<file path="src/rtl/bcd_time_pkg.sv">
// Shared constants and the load-validity rule for the BCD time-of-day counter.
package bcd_time_pkg;

    localparam logic [1:0] MODE_UP   = 2'b00;
    localparam logic [1:0] MODE_LOAD = 2'b01;
    localparam logic [1:0] MODE_DOWN = 2'b10;
    localparam logic [1:0] MODE_HOLD = 2'b11;

    localparam int unsigned BASE_TW = 20;
    localparam int unsigned FRAC_TW = 8;
    localparam int unsigned MAX_TW  = BASE_TW + FRAC_TW;

    localparam int unsigned FRAC_W = 4;
    localparam int unsigned S_W    = 4;
    localparam int unsigned S10_W  = 3;
    localparam int unsigned M_W    = 4;
    localparam int unsigned M10_W  = 3;
    localparam int unsigned H_W    = 4;
    localparam int unsigned H10_W  = 2;

    // Offsets of the hh:mm:ss fields, relative to the LSB of the seconds digit.
    localparam int unsigned S_OFF   = 0;
    localparam int unsigned S10_OFF = 4;
    localparam int unsigned M_OFF   = 7;
    localparam int unsigned M10_OFF = 11;
    localparam int unsigned H_OFF   = 14;
    localparam int unsigned H10_OFF = 18;

    localparam int unsigned FRAC_OFF   = 0;
    localparam int unsigned FRAC10_OFF = 4;

    localparam int unsigned DIGIT_MAX_9 = 9;
    localparam int unsigned DIGIT_MAX_5 = 5;

    function automatic logic load_valid(input logic [MAX_TW-1:0] tv,
                                        input int unsigned       wrap_hours,
                                        input logic              frac_en);
        logic [BASE_TW-1:0] t;
        logic               ok;
        t  = frac_en ? tv[MAX_TW-1:FRAC_TW] : tv[BASE_TW-1:0];
        ok = (t[S_OFF   +: S_W]   <= 4'(DIGIT_MAX_9)) &&
             (t[S10_OFF +: S10_W] <= 3'(DIGIT_MAX_5)) &&
             (t[M_OFF   +: M_W]   <= 4'(DIGIT_MAX_9)) &&
             (t[M10_OFF +: M10_W] <= 3'(DIGIT_MAX_5)) &&
             (t[H_OFF   +: H_W]   <= 4'(DIGIT_MAX_9)) &&
             ((32'(t[H10_OFF +: H10_W]) * 32'd10 + 32'(t[H_OFF +: H_W])) < wrap_hours);
        if (frac_en) begin
            ok = ok && (tv[FRAC10_OFF +: FRAC_W] <= 4'(DIGIT_MAX_9)) &&
                       (tv[FRAC_OFF   +: FRAC_W] <= 4'(DIGIT_MAX_9));
        end
        return ok;
    endfunction

endpackage

</file>
<file path="src/rtl/bcd_time_counter_digit.sv">
// Single BCD digit 0..MAX with wrap, load and combinational carry/borrow out.
module bcd_digit #(
    parameter int unsigned MAX = 9,
    parameter int unsigned W   = 4
) (
    input  logic         i_clk,
    input  logic         i_rst,
    input  logic         i_inc,
    input  logic         i_dec,
    input  logic         i_clr,
    input  logic         i_load,
    input  logic [W-1:0] i_ld_val,
    output logic [W-1:0] o_q,
    output logic         o_carry_c
);

    localparam logic [W-1:0] MAX_V = W'(MAX);

    logic [W-1:0] r_q;

    assign o_carry_c = (i_inc && (r_q == MAX_V)) || (i_dec && (r_q == '0));
    assign o_q       = r_q;

    always_ff @(posedge i_clk or posedge i_rst) begin
        if (i_rst) begin
            r_q <= '0;
        end else if (i_clr) begin
            r_q <= '0;
        end else if (i_load) begin
            r_q <= i_ld_val;
        end else if (i_inc) begin
            r_q <= (r_q == MAX_V) ? '0 : r_q + W'(1);
        end else if (i_dec) begin
            r_q <= (r_q == '0) ? MAX_V : r_q - W'(1);
        end
    end

endmodule

</file>
<file path="src/rtl/bcd_time_counter.sv">
// BCD hh:mm:ss(.cc) counter: up/down counting, validated load, rollover and expiry flags.
module bcd_time_counter
    import bcd_time_pkg::*;
#(
    parameter int unsigned WRAP_HOURS = 12,
    parameter int unsigned FRAC_EN    = 0,
    parameter int unsigned TW         = BASE_TW + FRAC_TW * FRAC_EN
) (
    input  logic          clk,
    input  logic          rst,
    input  logic          tick,
    input  logic [1:0]    mode,
    input  logic [TW-1:0] load_value,
    output logic [TW-1:0] present_time,
    output logic          rollover,
    output logic          expired,
    output logic          load_err
);

    localparam int unsigned        FB      = FRAC_TW * FRAC_EN;
    localparam logic [H10_W-1:0]   H10_TOP = H10_W'((WRAP_HOURS - 1) / 10);
    localparam logic [H_W-1:0]     H_TOP   = H_W'((WRAP_HOURS - 1) % 10);

    logic              w_up_tick;
    logic              w_down_en;
    logic              w_valid;
    logic              w_load_ok;
    logic              w_all_zero;
    logic              w_is_one;
    logic              w_hr_max;
    logic              w_sec_en;
    logic [S_W-1:0]    w_s_q;
    logic [S10_W-1:0]  w_s10_q;
    logic [M_W-1:0]    w_m_q;
    logic [M10_W-1:0]  w_m10_q;
    logic              w_s_co;
    logic              w_s10_co;
    logic              w_m_co;
    logic              w_m10_co;

    logic [H10_W-1:0]  r_h10;
    logic [H_W-1:0]    r_h;
    logic              r_rollover;
    logic              r_expired;
    logic              r_load_err;

    assign w_valid    = load_valid(MAX_TW'(load_value), WRAP_HOURS, FRAC_EN != 0);
    assign w_load_ok  = (mode == MODE_LOAD) && w_valid;
    assign w_all_zero = (present_time == '0);
    assign w_is_one   = (present_time == TW'(1));
    assign w_hr_max   = (r_h10 == H10_TOP) && (r_h == H_TOP);
    assign w_up_tick  = tick && (mode == MODE_UP);
    // Counting down stops at zero; it never wraps below.
    assign w_down_en  = tick && (mode == MODE_DOWN) && !w_all_zero;

    generate
        if (FRAC_EN != 0) begin : g_frac
            logic [FRAC_W-1:0] w_f0_q;
            logic [FRAC_W-1:0] w_f1_q;
            logic              w_f0_co;
            logic              w_f1_co;

            bcd_digit #(.MAX(DIGIT_MAX_9), .W(FRAC_W)) u_f0 (
                .i_clk(clk), .i_rst(rst),
                .i_inc(w_up_tick), .i_dec(w_down_en), .i_clr(1'b0), .i_load(w_load_ok),
                .i_ld_val(load_value[FRAC_OFF +: FRAC_W]),
                .o_q(w_f0_q), .o_carry_c(w_f0_co)
            );
            bcd_digit #(.MAX(DIGIT_MAX_9), .W(FRAC_W)) u_f1 (
                .i_clk(clk), .i_rst(rst),
                .i_inc(w_up_tick && w_f0_co), .i_dec(w_down_en && w_f0_co), .i_clr(1'b0),
                .i_load(w_load_ok), .i_ld_val(load_value[FRAC10_OFF +: FRAC_W]),
                .o_q(w_f1_q), .o_carry_c(w_f1_co)
            );

            assign w_sec_en     = w_f1_co;
            assign present_time = TW'({r_h10, r_h, w_m10_q, w_m_q, w_s10_q, w_s_q, w_f1_q, w_f0_q});
        end else begin : g_nofrac
            assign w_sec_en     = 1'b1;
            assign present_time = TW'({r_h10, r_h, w_m10_q, w_m_q, w_s10_q, w_s_q});
        end
    endgenerate

    bcd_digit #(.MAX(DIGIT_MAX_9), .W(S_W)) u_s (
        .i_clk(clk), .i_rst(rst),
        .i_inc(w_up_tick && w_sec_en), .i_dec(w_down_en && w_sec_en), .i_clr(1'b0),
        .i_load(w_load_ok), .i_ld_val(load_value[FB + S_OFF +: S_W]),
        .o_q(w_s_q), .o_carry_c(w_s_co)
    );
    bcd_digit #(.MAX(DIGIT_MAX_5), .W(S10_W)) u_s10 (
        .i_clk(clk), .i_rst(rst),
        .i_inc(w_up_tick && w_s_co), .i_dec(w_down_en && w_s_co), .i_clr(1'b0),
        .i_load(w_load_ok), .i_ld_val(load_value[FB + S10_OFF +: S10_W]),
        .o_q(w_s10_q), .o_carry_c(w_s10_co)
    );
    bcd_digit #(.MAX(DIGIT_MAX_9), .W(M_W)) u_m (
        .i_clk(clk), .i_rst(rst),
        .i_inc(w_up_tick && w_s10_co), .i_dec(w_down_en && w_s10_co), .i_clr(1'b0),
        .i_load(w_load_ok), .i_ld_val(load_value[FB + M_OFF +: M_W]),
        .o_q(w_m_q), .o_carry_c(w_m_co)
    );
    bcd_digit #(.MAX(DIGIT_MAX_5), .W(M10_W)) u_m10 (
        .i_clk(clk), .i_rst(rst),
        .i_inc(w_up_tick && w_m_co), .i_dec(w_down_en && w_m_co), .i_clr(1'b0),
        .i_load(w_load_ok), .i_ld_val(load_value[FB + M10_OFF +: M10_W]),
        .o_q(w_m10_q), .o_carry_c(w_m10_co)
    );

    // Hour pair wraps at WRAP_HOURS-1, so it is kept here rather than as two digits.
    always_ff @(posedge clk or posedge rst) begin
        if (rst) begin
            r_h10 <= '0;
            r_h   <= '0;
        end else if (w_load_ok) begin
            r_h10 <= load_value[FB + H10_OFF +: H10_W];
            r_h   <= load_value[FB + H_OFF +: H_W];
        end else if (w_up_tick && w_m10_co) begin
            if (w_hr_max) begin
                r_h10 <= '0;
                r_h   <= '0;
            end else if (r_h == 4'd9) begin
                r_h10 <= r_h10 + 2'd1;
                r_h   <= '0;
            end else begin
                r_h   <= r_h + 4'd1;
            end
        end else if (w_down_en && w_m10_co) begin
            if (r_h == '0) begin
                r_h10 <= r_h10 - 2'd1;
                r_h   <= 4'd9;
            end else begin
                r_h   <= r_h - 4'd1;
            end
        end
    end

    always_ff @(posedge clk or posedge rst) begin
        if (rst) begin
            r_rollover <= 1'b0;
            r_expired  <= 1'b0;
            r_load_err <= 1'b0;
        end else begin
            r_rollover <= w_up_tick && w_m10_co && w_hr_max;
            r_load_err <= (mode == MODE_LOAD) && !w_valid;
            case (mode)
                MODE_LOAD: if (w_valid) r_expired <= 1'b0;
                MODE_UP:   r_expired <= 1'b0;
                MODE_DOWN: if (tick && (w_all_zero || w_is_one)) r_expired <= 1'b1;
                MODE_HOLD: r_expired <= r_expired;
            endcase
        end
    end

    assign rollover = r_rollover;
    assign expired  = r_expired;
    assign load_err = r_load_err;

endmodule

</file>
<file path="config.mk">
export PLATFORM = asap7
export DESIGN_NAME = bcd_time_counter
export DESIGN_NICKNAME = d
export VERILOG_FILES = /design/src/rtl/bcd_time_pkg.sv /design/src/rtl/bcd_time_counter_digit.sv /design/src/rtl/bcd_time_counter.sv
export SDC_FILE = /design/constraint.sdc
export NUM_CORES = 1
export LEC_CHECK = 0
export ABC_AREA = 0
export BUFFER_PORTS_ARGS = -buffer_cell BUFx4_ASAP7_75t_R
export CAP_MARGIN = 20
export CELL_PAD_IN_SITES_DETAIL_PLACEMENT = 0
export CELL_PAD_IN_SITES_GLOBAL_PLACEMENT = 1
export CORE_MARGIN = 1
export CORE_UTILIZATION = 44
export CORNER = TC
export CTS_CLUSTER_DIAMETER = 8
export CTS_CLUSTER_SIZE = 20
export DETAILED_ROUTE_END_ITERATION = 12
export PLACE_DENSITY_LB_ADDON = 0.12
export SLEW_MARGIN = 20
export SYNTH_ARGS = -nofsm -noshare
export SYNTH_HDL_FRONTEND = slang
export SYNTH_SLANG_ARGS = --single-unit
export TNS_END_PERCENT = 20
</file>
<file path="constraint.sdc">
# times in ps, capacitances in fF
create_clock -name clk -period 390 [get_ports clk]
set_input_delay 39 -clock clk [delete_from_list [all_inputs] [get_ports clk]]
set_output_delay 39 -clock clk [all_outputs]
set_load 1 [all_outputs]
</file>
# Word-level counts from Yosys, hierarchy flattened
# Cells that the tools add are included.
# word_totals
mem_bits_ro	0
latchBits	0
regBits	23
n_memories	0
output_inout_bits	23
word_cells	130
mem_bits_rw	0
in_bits	25
# op_classes
n_lt_le_gt_ge	6
bitwise_logic	1
n_reduce_logical	51
n_addsub	13
shift	0
muxes	35
eq_ne	14
div	0
multipliers	1
# op_table
op	count
$mux W4	16
$mux W3	10
$logic_and A1 B1 Y1	29
$eq A20 B1 Y1 const B	1
$logic_not A20 Y1	1
$reduce_bool A3 Y1	6
$add A4 B1 Y4 const B	3
$eq A4 B4 Y1 const B	3
$le A4 B4 Y1 const B	3
$logic_not A4 Y1	3
$mux W2	6
$sub A4 B1 Y4 const B	3
$add A6 B4 Y7	1
$lt A7 B4 Y1 const B	1
$add A3 B1 Y3 const B	2
$eq A3 B3 Y1 const B	2
$le A3 B3 Y1 const B	2
$logic_not A3 Y1	2
$reduce_and A3 Y1	2
$sub A3 B1 Y3 const B	2
$logic_or A1 B1 Y1	5
$mul A2 B3 Y5 const B	1
$eq A2 B1 Y1 const B	2
$eq A2 B2 Y1 const B	2
11 further kinds	13

# Logic depth before layout (Yosys ltp)
# Gate-level depths: netlist (run 1).
# depth
ltp_word	18
mapped_depth	10
ltp_nobuf	7

# Modules after synthesis
# A second synthesis (run 1) with hierarchy kept.
# hier_totals
cells_unflattened	300
hier_area_um2	35.094
# modules_own_cells
mod	area_each_um2	cells_per_inst	instances	seq_area_each_um2
bcd_time_counter	14.507	124	1	3.412
bcd_digit at u_m ...	5.949	50	2	1.516
bcd_digit at u_m10 ...	4.345	38	2	1.137

# Worst setup path after synthesis (run 1)
# Ideal clock, no wire load.
# synth_timing
path_type	reg2reg
startpoint	reg u_s.r_q[0] (netlist: u_s.o_q[0])
endpoint	reg r_h10[1]
path_buffers	2
synth_period_minus_slack_ps	363.2
setup_ps	27.9
required_ps	362.1
path_stages_with_launch	10
arrival_ps	335.4
setup_slack_ps	26.8
cell_sequence	DFFASRHQNx1 > BUFx6f > OR2x2 > OR5x1 > BUFx6f > OR4x1 > AND2x2 > AO21x2 > OR5x1 > OAI21x1
# synth_via
elab_chain_len	17
word_cells_on_any_way	31
# synth_rtl
element	line	source
from (decl)	bcd_time_counter_digit.sv:19	logic [W-1:0] r_q;
from (signal assigned)	bcd_time_counter_digit.sv:30	r_q <= i_ld_val;
from (signal assigned)	bcd_time_counter_digit.sv:32	r_q <= (r_q == MAX_V) ? '0 : r_q + W'(1);
from (signal assigned)	bcd_time_counter_digit.sv:34	r_q <= (r_q == '0) ? MAX_V : r_q - W'(1);
$logic_not A20 Y1	bcd_time_counter.sv:49	assign w_all_zero = (present_time == '0);
$logic_not A1 Y1	bcd_time_counter.sv:54	assign w_down_en = tick && (mode == MODE_DOWN) && !w_all_zero;
$logic_and A1 B1 Y1	bcd_time_counter.sv:54	
$logic_and A1 B1 Y1	bcd_time_counter_digit.sv:21	assign o_carry_c = (i_inc && (r_q == MAX_V)) || (i_dec && (r_q == '0));
$logic_or A1 B1 Y1	bcd_time_counter_digit.sv:21	
$logic_and A1 B1 Y1	bcd_time_counter.sv:92	.i_inc(w_up_tick && w_s_co), .i_dec(w_down_en && w_s_co), .i_clr(1'b0),
$logic_and A1 B1 Y1	bcd_time_counter_digit.sv:21	
$logic_or A1 B1 Y1	bcd_time_counter_digit.sv:21	
$logic_and A1 B1 Y1	bcd_time_counter.sv:98	.i_inc(w_up_tick && w_s10_co), .i_dec(w_down_en && w_s10_co), .i_clr(1'b0),
$logic_and A1 B1 Y1	bcd_time_counter_digit.sv:21	
$logic_or A1 B1 Y1	bcd_time_counter_digit.sv:21	
$logic_and A1 B1 Y1	bcd_time_counter.sv:104	.i_inc(w_up_tick && w_m_co), .i_dec(w_down_en && w_m_co), .i_clr(1'b0),
$logic_and A1 B1 Y1	bcd_time_counter_digit.sv:21	
$logic_or A1 B1 Y1	bcd_time_counter_digit.sv:21	
$logic_and A1 B1 Y1 (on tied branches)	bcd_time_counter.sv:117, bcd_time_counter.sv:127	
$ne A4 B2 Y1 (no line) (tied with other cells)	-	
$reduce_and A3 Y1 (no line) or $mux W2 (tied branches)	-	
to (signal assigned)	bcd_time_counter.sv:115	r_h10 <= load_value[FB + H10_OFF +: H10_W];
to (signal assigned)	bcd_time_counter.sv:122	r_h10 <= r_h10 + 2'd1;
to (signal assigned)	bcd_time_counter.sv:129	r_h10 <= r_h10 - 2'd1;
to (decl)	bcd_time_counter.sv:41	logic [H10_W-1:0] r_h10;
# Several ways; a longest one is shown, not always the timed one.
# A chain may end at the register's enable or synchronous reset.

# Final worst setup path (run 1)
# layout_timing
startpoint	reg u_m10.r_q[2] (netlist: u_m10.o_q[2])
endpoint	reg u_m.r_q[3] (netlist: u_m.o_q[3])
# layout_via
elab_chain_len	11
word_cells_on_any_way	15
# layout_rtl
element	line	source
from (decl)	bcd_time_counter_digit.sv:19	
from (signal assigned)	bcd_time_counter_digit.sv:30	
from (signal assigned)	bcd_time_counter_digit.sv:32	
from (signal assigned)	bcd_time_counter_digit.sv:34	
$logic_not A20 Y1 (*)	bcd_time_counter.sv:49	
$logic_not A1 Y1 (*)	bcd_time_counter.sv:54	
$logic_and A1 B1 Y1 (*)	bcd_time_counter.sv:54	
$logic_and A1 B1 Y1	bcd_time_counter_digit.sv:21	
$logic_or A1 B1 Y1	bcd_time_counter_digit.sv:21	
$logic_and A1 B1 Y1	bcd_time_counter.sv:92	
$logic_and A1 B1 Y1	bcd_time_counter_digit.sv:21	
$logic_or A1 B1 Y1	bcd_time_counter_digit.sv:21	
$logic_and A1 B1 Y1	bcd_time_counter.sv:98	
$mux W4	bcd_time_counter_digit.sv:31	end else if (i_inc) begin
$mux W4	bcd_time_counter_digit.sv:29	end else if (i_load) begin
to (signal assigned)	bcd_time_counter_digit.sv:30	
to (signal assigned)	bcd_time_counter_digit.sv:32	
to (signal assigned)	bcd_time_counter_digit.sv:34	
to (decl)	bcd_time_counter_digit.sv:19	
# Every way passes the cells marked *; elsewhere a longest branch is shown, timed or not.

==> metrics.log, run 1 <==
INFO  metric maxCapViolCount = 0
INFO  metric placed_area = approximately 40 µm²
INFO  metric chipWidth = ~11 µm
INFO  metric final_core_utilization = a little under three fifths
INFO  metric synth-xor-area-share = ~4.9%
INFO  metric critical-path-max-stage-delay = just over 90 ps
INFO  metric vias_per_cell = 6.936
INFO  metric number_of_remaining_drc_errors = 0
INFO  metric die-height = roughly 11 µm
INFO  metric power.total = 452.7 µW
INFO  metric final_net_count = roughly 370
INFO  metric max_freq = about 2800 MHz
INFO  metric wire_length_of_the_first_global_routing_pass = around 1.2 mm
INFO  metric worst_margin_slew = about 220 ps
INFO  metric synthDominantCellAreaShare = 26.46%
INFO  metric cellLeakagePower = approximately 32 nW
INFO  metric antennaDiodeCount = 0
INFO  metric final_layout_size_suffix_gt1_share = around 33%
INFO  metric yosys.area_share.adder = 0%
INFO  metric via_count = about 2,800
INFO  metric cp_data_arrival_time = between 300 and 400 ps
INFO  metric firstDrtPassIters = 4
INFO  metric finalNonFillerCells = approximately 410
INFO  metric slew_headroom = 32.22%
INFO  metric ir_worst_vdd = approximately 0.0024 V
INFO  metric min_path_type = primary input to flop
INFO  metric design.portCount = between 40 and 50
INFO  metric worst-r2r-setup-slack = between 30 and 40 ps
INFO  metric clockBufferDepth = 2
INFO  metric worst_skew_pair.late_latency = 51 ps
INFO  metric final_worst_setup_slack = around 32 ps
INFO  metric initial_utilization = 45.85%
INFO  metric critical_path.startpoint_type = flop
INFO  metric final.setup.tns = 0 ps
INFO  metric cts.clk_slew.worst_paths = between 40 and 50 ps
INFO  metric numPortBuffers = 47
INFO  metric footprint_of_the_multi_input_gates = about 21 µm²
INFO  metric synth_comb_area_leader = simple AND/OR/NAND/NOR gates
INFO  metric m2Wirelength = 318 µm
INFO  metric cp-end-kind = flop
INFO  metric cts_buffers = 3
INFO  metric crit_required = 424 ps
INFO  metric fillers = approximately 400
INFO  metric cts_max_level = 1
INFO  metric crit_path_max_fanout = 7
INFO  metric dpl.cell_count = roughly 400
INFO  metric totalWireLength = ~760 µm
INFO  metric worstRegToRegCells = 7
INFO  metric worst_r2r_endpoint = u_m.o_q[3]
INFO  metric final.min_clock_period = 357.9 ps
INFO  metric min_delay_path_depth = 3
INFO  metric pre_cts_slack = 38.79 ps
INFO  metric synth-seq-cells = 23
INFO  metric status = completed
INFO  metric hold_viol_final = 0
INFO  metric yosys.area_share.simple = 29.25%
INFO  metric synthFlopType = DFFASRHQNx1
INFO  metric post_drt_wl_per_cell = between 1.5 and 2 µm
INFO  metric cts_setup_buffers = 0
INFO  metric synth_compound_area_share = 28.72%
INFO  metric core_area = a little over 70 µm²
INFO  metric finalClockSkew = between 5 and 6 ps
INFO  metric synth_top_cell_by_area = DFFASRHQNx1
INFO  metric die_area = around 110 µm²
INFO  metric route.m3.wl = 352 µm
INFO  metric worstReg2RegStart = u_m10.o_q[2]
INFO  metric grt_pass1_vias = 2,650
INFO  metric cts_repair_resize_count = 0
INFO  metric clock_sinks = 23
INFO  metric postRouteAntennaNets = 0
INFO  metric hold-worst-slack = roughly 7.5 ps
INFO  metric synthCells = between 200 and 300
INFO  metric cts_tree = built
INFO  metric signed_area_change_from_the_synthesized_netlist_to_the_final_layout = 22.30%
INFO  metric pwr_per_cell_area = approximately 11,000 mW/mm²
INFO  metric design_area = 40.30 µm²
INFO  metric sequential_fraction_of_the_synthesis_area = a little over a quarter
INFO  metric drtIter0Drc = 74
INFO  metric seq_area = a little under 9 µm²
INFO  metric worst_hold_startpoint = load_value[3]
INFO  metric m4RoutedLength = 67 µm
INFO  metric final-setup-viol-count = 0
INFO  metric whs_endpoint = u_s.o_q[3]
INFO  metric timing_worst_setup_path_type = flop to flop
INFO  metric synth.lib_cells_used.distinct = 35
INFO  metric synth_top_cells_by_area = DFFASRHQNx1 26%, AO21x1 8.0%, AND3x1 6.1%
INFO  metric residual_overflow_from_global_routing = 0
INFO  metric ctsRootBufferMaster = BUFx2
INFO  metric synth-async-reset-ratio = 100.0%
INFO  metric post_synth_instance_area = ~33 µm²
INFO  metric crit_path_top_delay_cell = DFFASRHQNx1
INFO  metric post_synth.cell_area_avg = approximately 0.12 µm²
INFO  metric grt_setup_unrepaired = false
INFO  metric postCtsHoldBufs = 0
INFO  metric pin_count_of_the_biggest_net_entering_global_routing = 24
INFO  metric placement_rows = 31
INFO  metric gr-usage-all-layers = about 8.4%
INFO  metric final.period_utilization = roughly nine tenths
INFO  metric finalMaxSlewViolations = 0
INFO  metric place.gp.congestion = between 0.5 and 0.6
INFO  metric synthesis.yosys.warnings = 1
INFO  metric cp_cell_sequence = AND5x1 -> AND3x1 -> NAND2x1 -> AO32x1 -> AO21x1 -> OR2x2 -> OAI21x1
INFO  metric detailedPlacementHpwl = between 600 and 700 µm
[synthesized netlist by cell type (3+ instances only)]
library cell  count
OAI21x1           6
OR4x1            10
BUFx2            17
AND3x1           23
NOR2x1           10
BUFx6f            4
AO221x1           3
OR5x1             5
OR3x1            17
AOI21x1           9
AND4x1            4
XNOR2x2           9
OA21x2           12
NAND2x1          16
AOI211x1          3
AO32x1            4
OA211x2           8
AO22x1            4
INVx1            34
AO21x1           30
AND2x2           11
DFFASRHQNx1      23
[per-layer routing]
metal	share of wire [%]	vias to the layer above	GRT usage [%]
M4	8.8	25	2.092
M7	0	-	0
M6	0	0	0
M1	-	1107	-
M5	3.0	0	1.950
M3	46	160	16.05
M2	42	1545	20.58
[worst max-delay path by stage]
stage	slack, ps	endpoint	startpoint
after floorplan	27	r_h10[1]	u_s.o_q[0]
after global placement	41	u_m.o_q[3]	u_m10.o_q[2]
after detailed placement	39	u_m.o_q[3]	u_m10.o_q[2]
after CTS	38	u_m.o_q[3]	u_m10.o_q[2]
after global routing	25	u_m.o_q[3]	u_m10.o_q[2]
final	32	u_m.o_q[3]	u_m10.o_q[2]
[sequential cells by signal, indices dropped and copies added, names as in the netlist]
signal / cells
r_h: 4
u_s.o_q: 4
rollover: 1
u_m10.o_q: 3
u_m.o_q: 4
u_s10.o_q: 3
load_err: 1
expired: 1
r_h10: 2
[kinds of logic (layout without fill, tap and decap cells)]
family          Yosys count  after routing
other cells               1             23
buf+inv                  57            102
xor+xnor                 10             10
flops                    23             23
compound gates           86             86
simple gates            103            103
[cell usage in the layout, fill, tap and decap left out, drive strengths merged]
| cell type | count |
|---|---|
| XNOR2 | 9 |
| NAND2 | 16 |
| OA211 | 8 |
| TIEHI | 23 |
| AND4 | 4 |
| AOI22 | 1 |
| NAND3 | 2 |
| AO32 | 4 |
| OR2 | 2 |
| AND2 | 11 |
| OAI21 | 6 |
| OA33 | 1 |
| AOI211 | 3 |
| OR5 | 5 |
| OA21 | 12 |
| AND3 | 23 |
| OA22 | 2 |
| AOI21 | 9 |
| NOR2 | 10 |
| AO22 | 5 |
| NOR3 | 1 |
| DFFASRHQN | 23 |
| AO221 | 3 |
| BUF | 68 |
| XOR2 | 1 |
| AND5 | 2 |
| INV | 34 |
| OR3 | 17 |
| OAI22 | 1 |
| OR4 | 10 |
| AO21 | 31 |
[worst max-delay path: cells and delay by family, from the launching register on]
kind | cells | cell delay [ps]
DFF | 1 | 92
AOI/OAI and AO/OA | 3 | 107
and+or+nand+nor | 4 | 140
[layout make-up]
class	instances	share of cell area, %
Timing Repair Buffer	64	15.59
Sequential cell	23	21.64
Clock buffer	4	0.7236
Tie cell	23	2.496
Tap cell	62	4.486
Inverter	34	3.690
Multi-Input combinational cell	199	51.37
[power by group]
| group | internal [mW] | leakage [nW] | switching [mW] |
|---|---|---|---|
| Combinational | 0.161 | 27.6 | 0.133 |
| Sequential | 0.0961 | 4.05 | 0.0285 |
| Clock | 0.0105 | 0.273 | 0.0227 |
| Total | 0.268 | 31.9 | 0.185 |
(Power assumes the default switching activity.)
==> run 2: changes to the inputs <==
--- a/config.mk
+++ b/config.mk
@@ -10,13 +10,14 @@
 export CAP_MARGIN = 20
 export CELL_PAD_IN_SITES_DETAIL_PLACEMENT = 0
 export CELL_PAD_IN_SITES_GLOBAL_PLACEMENT = 1
-export CORE_MARGIN = 1
+export CORE_MARGIN = 1.5
 export CORE_UTILIZATION = 44
 export CORNER = TC
 export CTS_CLUSTER_DIAMETER = 8
 export CTS_CLUSTER_SIZE = 20
 export DETAILED_ROUTE_END_ITERATION = 12
 export PLACE_DENSITY_LB_ADDON = 0.12
+export REMOVE_ABC_BUFFERS = 1
 export SLEW_MARGIN = 20
 export SYNTH_ARGS = -nofsm -noshare
 export SYNTH_HDL_FRONTEND = slang
==> metrics.log, run 2 (synthesis results as in run 1) <==
INFO  metric status = completed
INFO  metric final.period_utilization = 93.62% (+1.9 points)
INFO  metric residual_overflow_from_global_routing = 0 (unchanged)
INFO  metric finalClockSkew = 4.076 ps (-1.433 ps)
INFO  metric worst_r2r_endpoint = r_h10[1]
INFO  metric postCtsHoldBufs = 0 (unchanged)
INFO  metric cp_data_arrival_time = 396 ps (+4 ps)
INFO  metric worst_margin_slew = 200.7 ps (-16.18 ps)
INFO  metric pre_cts_slack = 28.24 ps (-10.54 ps)
INFO  metric clockBufferDepth = 2 (unchanged)
INFO  metric detailedPlacementHpwl = 606.7 µm (+1.1%)
INFO  metric totalWireLength = 765 µm (+0.39%)
INFO  metric postRouteAntennaNets = 0 (unchanged)
INFO  metric pwr_per_cell_area = 11,240 mW/mm² (about the same)
INFO  metric final_worst_setup_slack = 24.89 ps (-7.217 ps)
INFO  metric placement_rows = 31 (unchanged)
INFO  metric critical_path_depth = 7 (unchanged)
INFO  metric signed_area_change_from_the_synthesized_netlist_to_the_final_layout = 21.95%
INFO  metric via_count = 2,859 (+0.78%)
INFO  metric number_of_remaining_drc_errors = 0 (unchanged)
INFO  metric post_drt_wl_per_cell = 1.880 µm (+0.89%)
INFO  metric cts_setup_buffers = 0 (unchanged)
INFO  metric final_core_utilization = 55.56% (-0.51 points)
INFO  metric worstPathBufferInverterCount = 0 (unchanged)
INFO  metric cts_max_level = 1 (unchanged)
INFO  metric critical_path.startpoint_type = flop
INFO  metric crit_path_top_delay_cell = OR5x1
INFO  metric ir_worst_vdd = 0.001953 V (-19%)
INFO  metric critical_path.endpoint = r_h10[1]
INFO  metric maxCapViolCount = 0 (unchanged)
INFO  metric critical-path-max-stage-delay = 76 ps (-16 ps)
INFO  metric max_freq = 2739 MHz (-2.0%)
INFO  metric worst_setup_path_startpoint = u_s.o_q[0]
INFO  metric antennaDiodeCount = 0 (unchanged)
INFO  metric design.portCount = 48 (unchanged)
INFO  metric ctsRootBufferMaster = BUFx2
INFO  metric gr-usage-all-layers = 6.823% (-1.5 points)
INFO  metric worst-r2r-setup-slack = 25 ps (-7 ps)
INFO  metric cellLeakagePower = 31.74 nW (-0.65%)
INFO  metric leading_cell_type_in_the_layout_fill_and_taps_excluded = BUFx4
INFO  metric final.min_clock_period = 365.1 ps (+7.217 ps)
INFO  metric worst_skew_pair.late_latency = 49 ps (about the same)
INFO  metric slew_headroom = 37.28% (+5.1 points)
INFO  metric initial_utilization = 45.56% (-0.29 points)
INFO  metric hold_viol_final = 0 (unchanged)
INFO  metric die_area = 135.8 µm² (+20%)
INFO  metric finalMaxSlewViolations = 0 (unchanged)
INFO  metric critical-path-top-cell-by-count = OR5x1
INFO  metric worstRegToRegCells = 7 (unchanged)
INFO  metric drtIter0Drc = 83 (+12%)
INFO  metric pin_count_of_the_biggest_net_entering_global_routing = 24 (unchanged)
INFO  metric crit_required = 421 ps (-3 ps)
INFO  metric cp_cell_sequence = OR2x2 -> OR5x1 -> OR4x1 -> AND2x2 -> AO21x2 -> OR5x1 -> OAI21x1
INFO  metric numPortBuffers = 47 (unchanged)
INFO  metric timing_worst_setup_path_type = flop to flop
INFO  metric cts.clk_slew.worst_paths = 40 ps (-4 ps)
INFO  metric vias_per_cell = 7.025 (+1.3%)
INFO  metric chipWidth = 11.65 µm (+9.4%)
INFO  metric min_path_type = primary input to flop
INFO  metric critPathTopFamily = simple AND/OR/NAND/NOR gates
INFO  metric crit_path_max_fanout = 10 (+3)
INFO  metric final_net_count = 371 (-0.54%)
INFO  metric cts_repair_resize_count = 0 (unchanged)
INFO  metric final_layout_size_suffix_gt1_share = 33.04% (-0.39 points)
INFO  metric core_area = 72.32 µm² (+0.63%)
INFO  metric worstReg2RegStart = u_s.o_q[0]
INFO  metric cts_buffers = 3 (unchanged)
INFO  metric clock_sinks = 23 (unchanged)
INFO  metric cp-end-kind = flop
INFO  metric mostFrequentLayoutCells = 47 x BUFx4, 34 x INVx1, 30 x AO21x1
INFO  metric final-setup-viol-count = 0 (unchanged)
INFO  metric cts_tree = built
INFO  metric wire_length_of_the_first_global_routing_pass = 1.233 mm (-0.40%)
INFO  metric place.gp.congestion = 0.5331 (-0.86%)
INFO  metric grt_pass1_vias = 2,584 (-2.5%)
INFO  metric firstDrtPassIters = 4 (unchanged)
INFO  metric grt_setup_unrepaired = false
INFO  metric die-height = 11.65 µm (+9.4%)
run 2: tightest hold or removal path, stage by stage:
cell and delay, ps:
BUFx4 23, INVx1 9, AOI21x1 10
run 2: per-stage QoR:
stage	hold slack, ps	instance area (µm²)	power (mW)	instances	setup TNS (ps)
after floorplan	41.34	31.92	0.3280	279	-59.75
after CTS	8.501	40.18	0.4531	407	0
final	9.908	40.18	0.4515	407	0
after global placement	59.87	39.89	0.4217	403	0
after global routing	5.937	40.18	0.4715	407	0
after detailed placement	60.61	39.89	0.4214	403	0
run 2: worst min path at each step:
stage | from | endpoint | cells past startpoint
after floorplan | mode[0] | load_err | 1
after global placement | r_h10[1] | r_h10[1] | 1
after detailed placement | r_h10[1] | r_h10[1] | 1
after CTS | load_value[3] | u_s.o_q[3] | 3
after global routing | load_value[3] | u_s.o_q[3] | 3
final | load_value[3] | u_s.o_q[3] | 3
run 2: per-layer routing:
| layer | wire length, µm | vias to the layer above | track usage (%) |
|---|---|---|---|
| M7 | 0 | - | 0 |
| M6 | 0 | 0 | 0 |
| M5 | 29 | 0 | 1.789 |
| M4 | 67 | 31 | 2.116 |
| M3 | 369 | 188 | 13.48 |
| M2 | 298 | 1537 | 15.71 |
| M1 | - | 1103 | - |
run 2: report_power, final:
part	total, mW	switching, mW	internal, mW	leakage [nW]
logic	0.298	0.137	0.161	27.4
clock network	0.0322	0.0217	0.0105	0.273
registers	0.121	0.0248	0.0961	4.05
total	0.452	0.183	0.268	31.7
run 2: cell type report:
| class | count | area [µm²] |
|---|---|---|
| multi-input cells | 199 | 20.70 |
| well taps | 62 | 1.808 |
| flip-flops and latches | 23 | 8.719 |
| fillers | 434 | 32.13 |
| tie cells | 23 | 1.006 |
| inverters | 34 | 1.487 |
| clock buffers | 4 | 0.2916 |
| repair buffers | 62 | 6.167 |
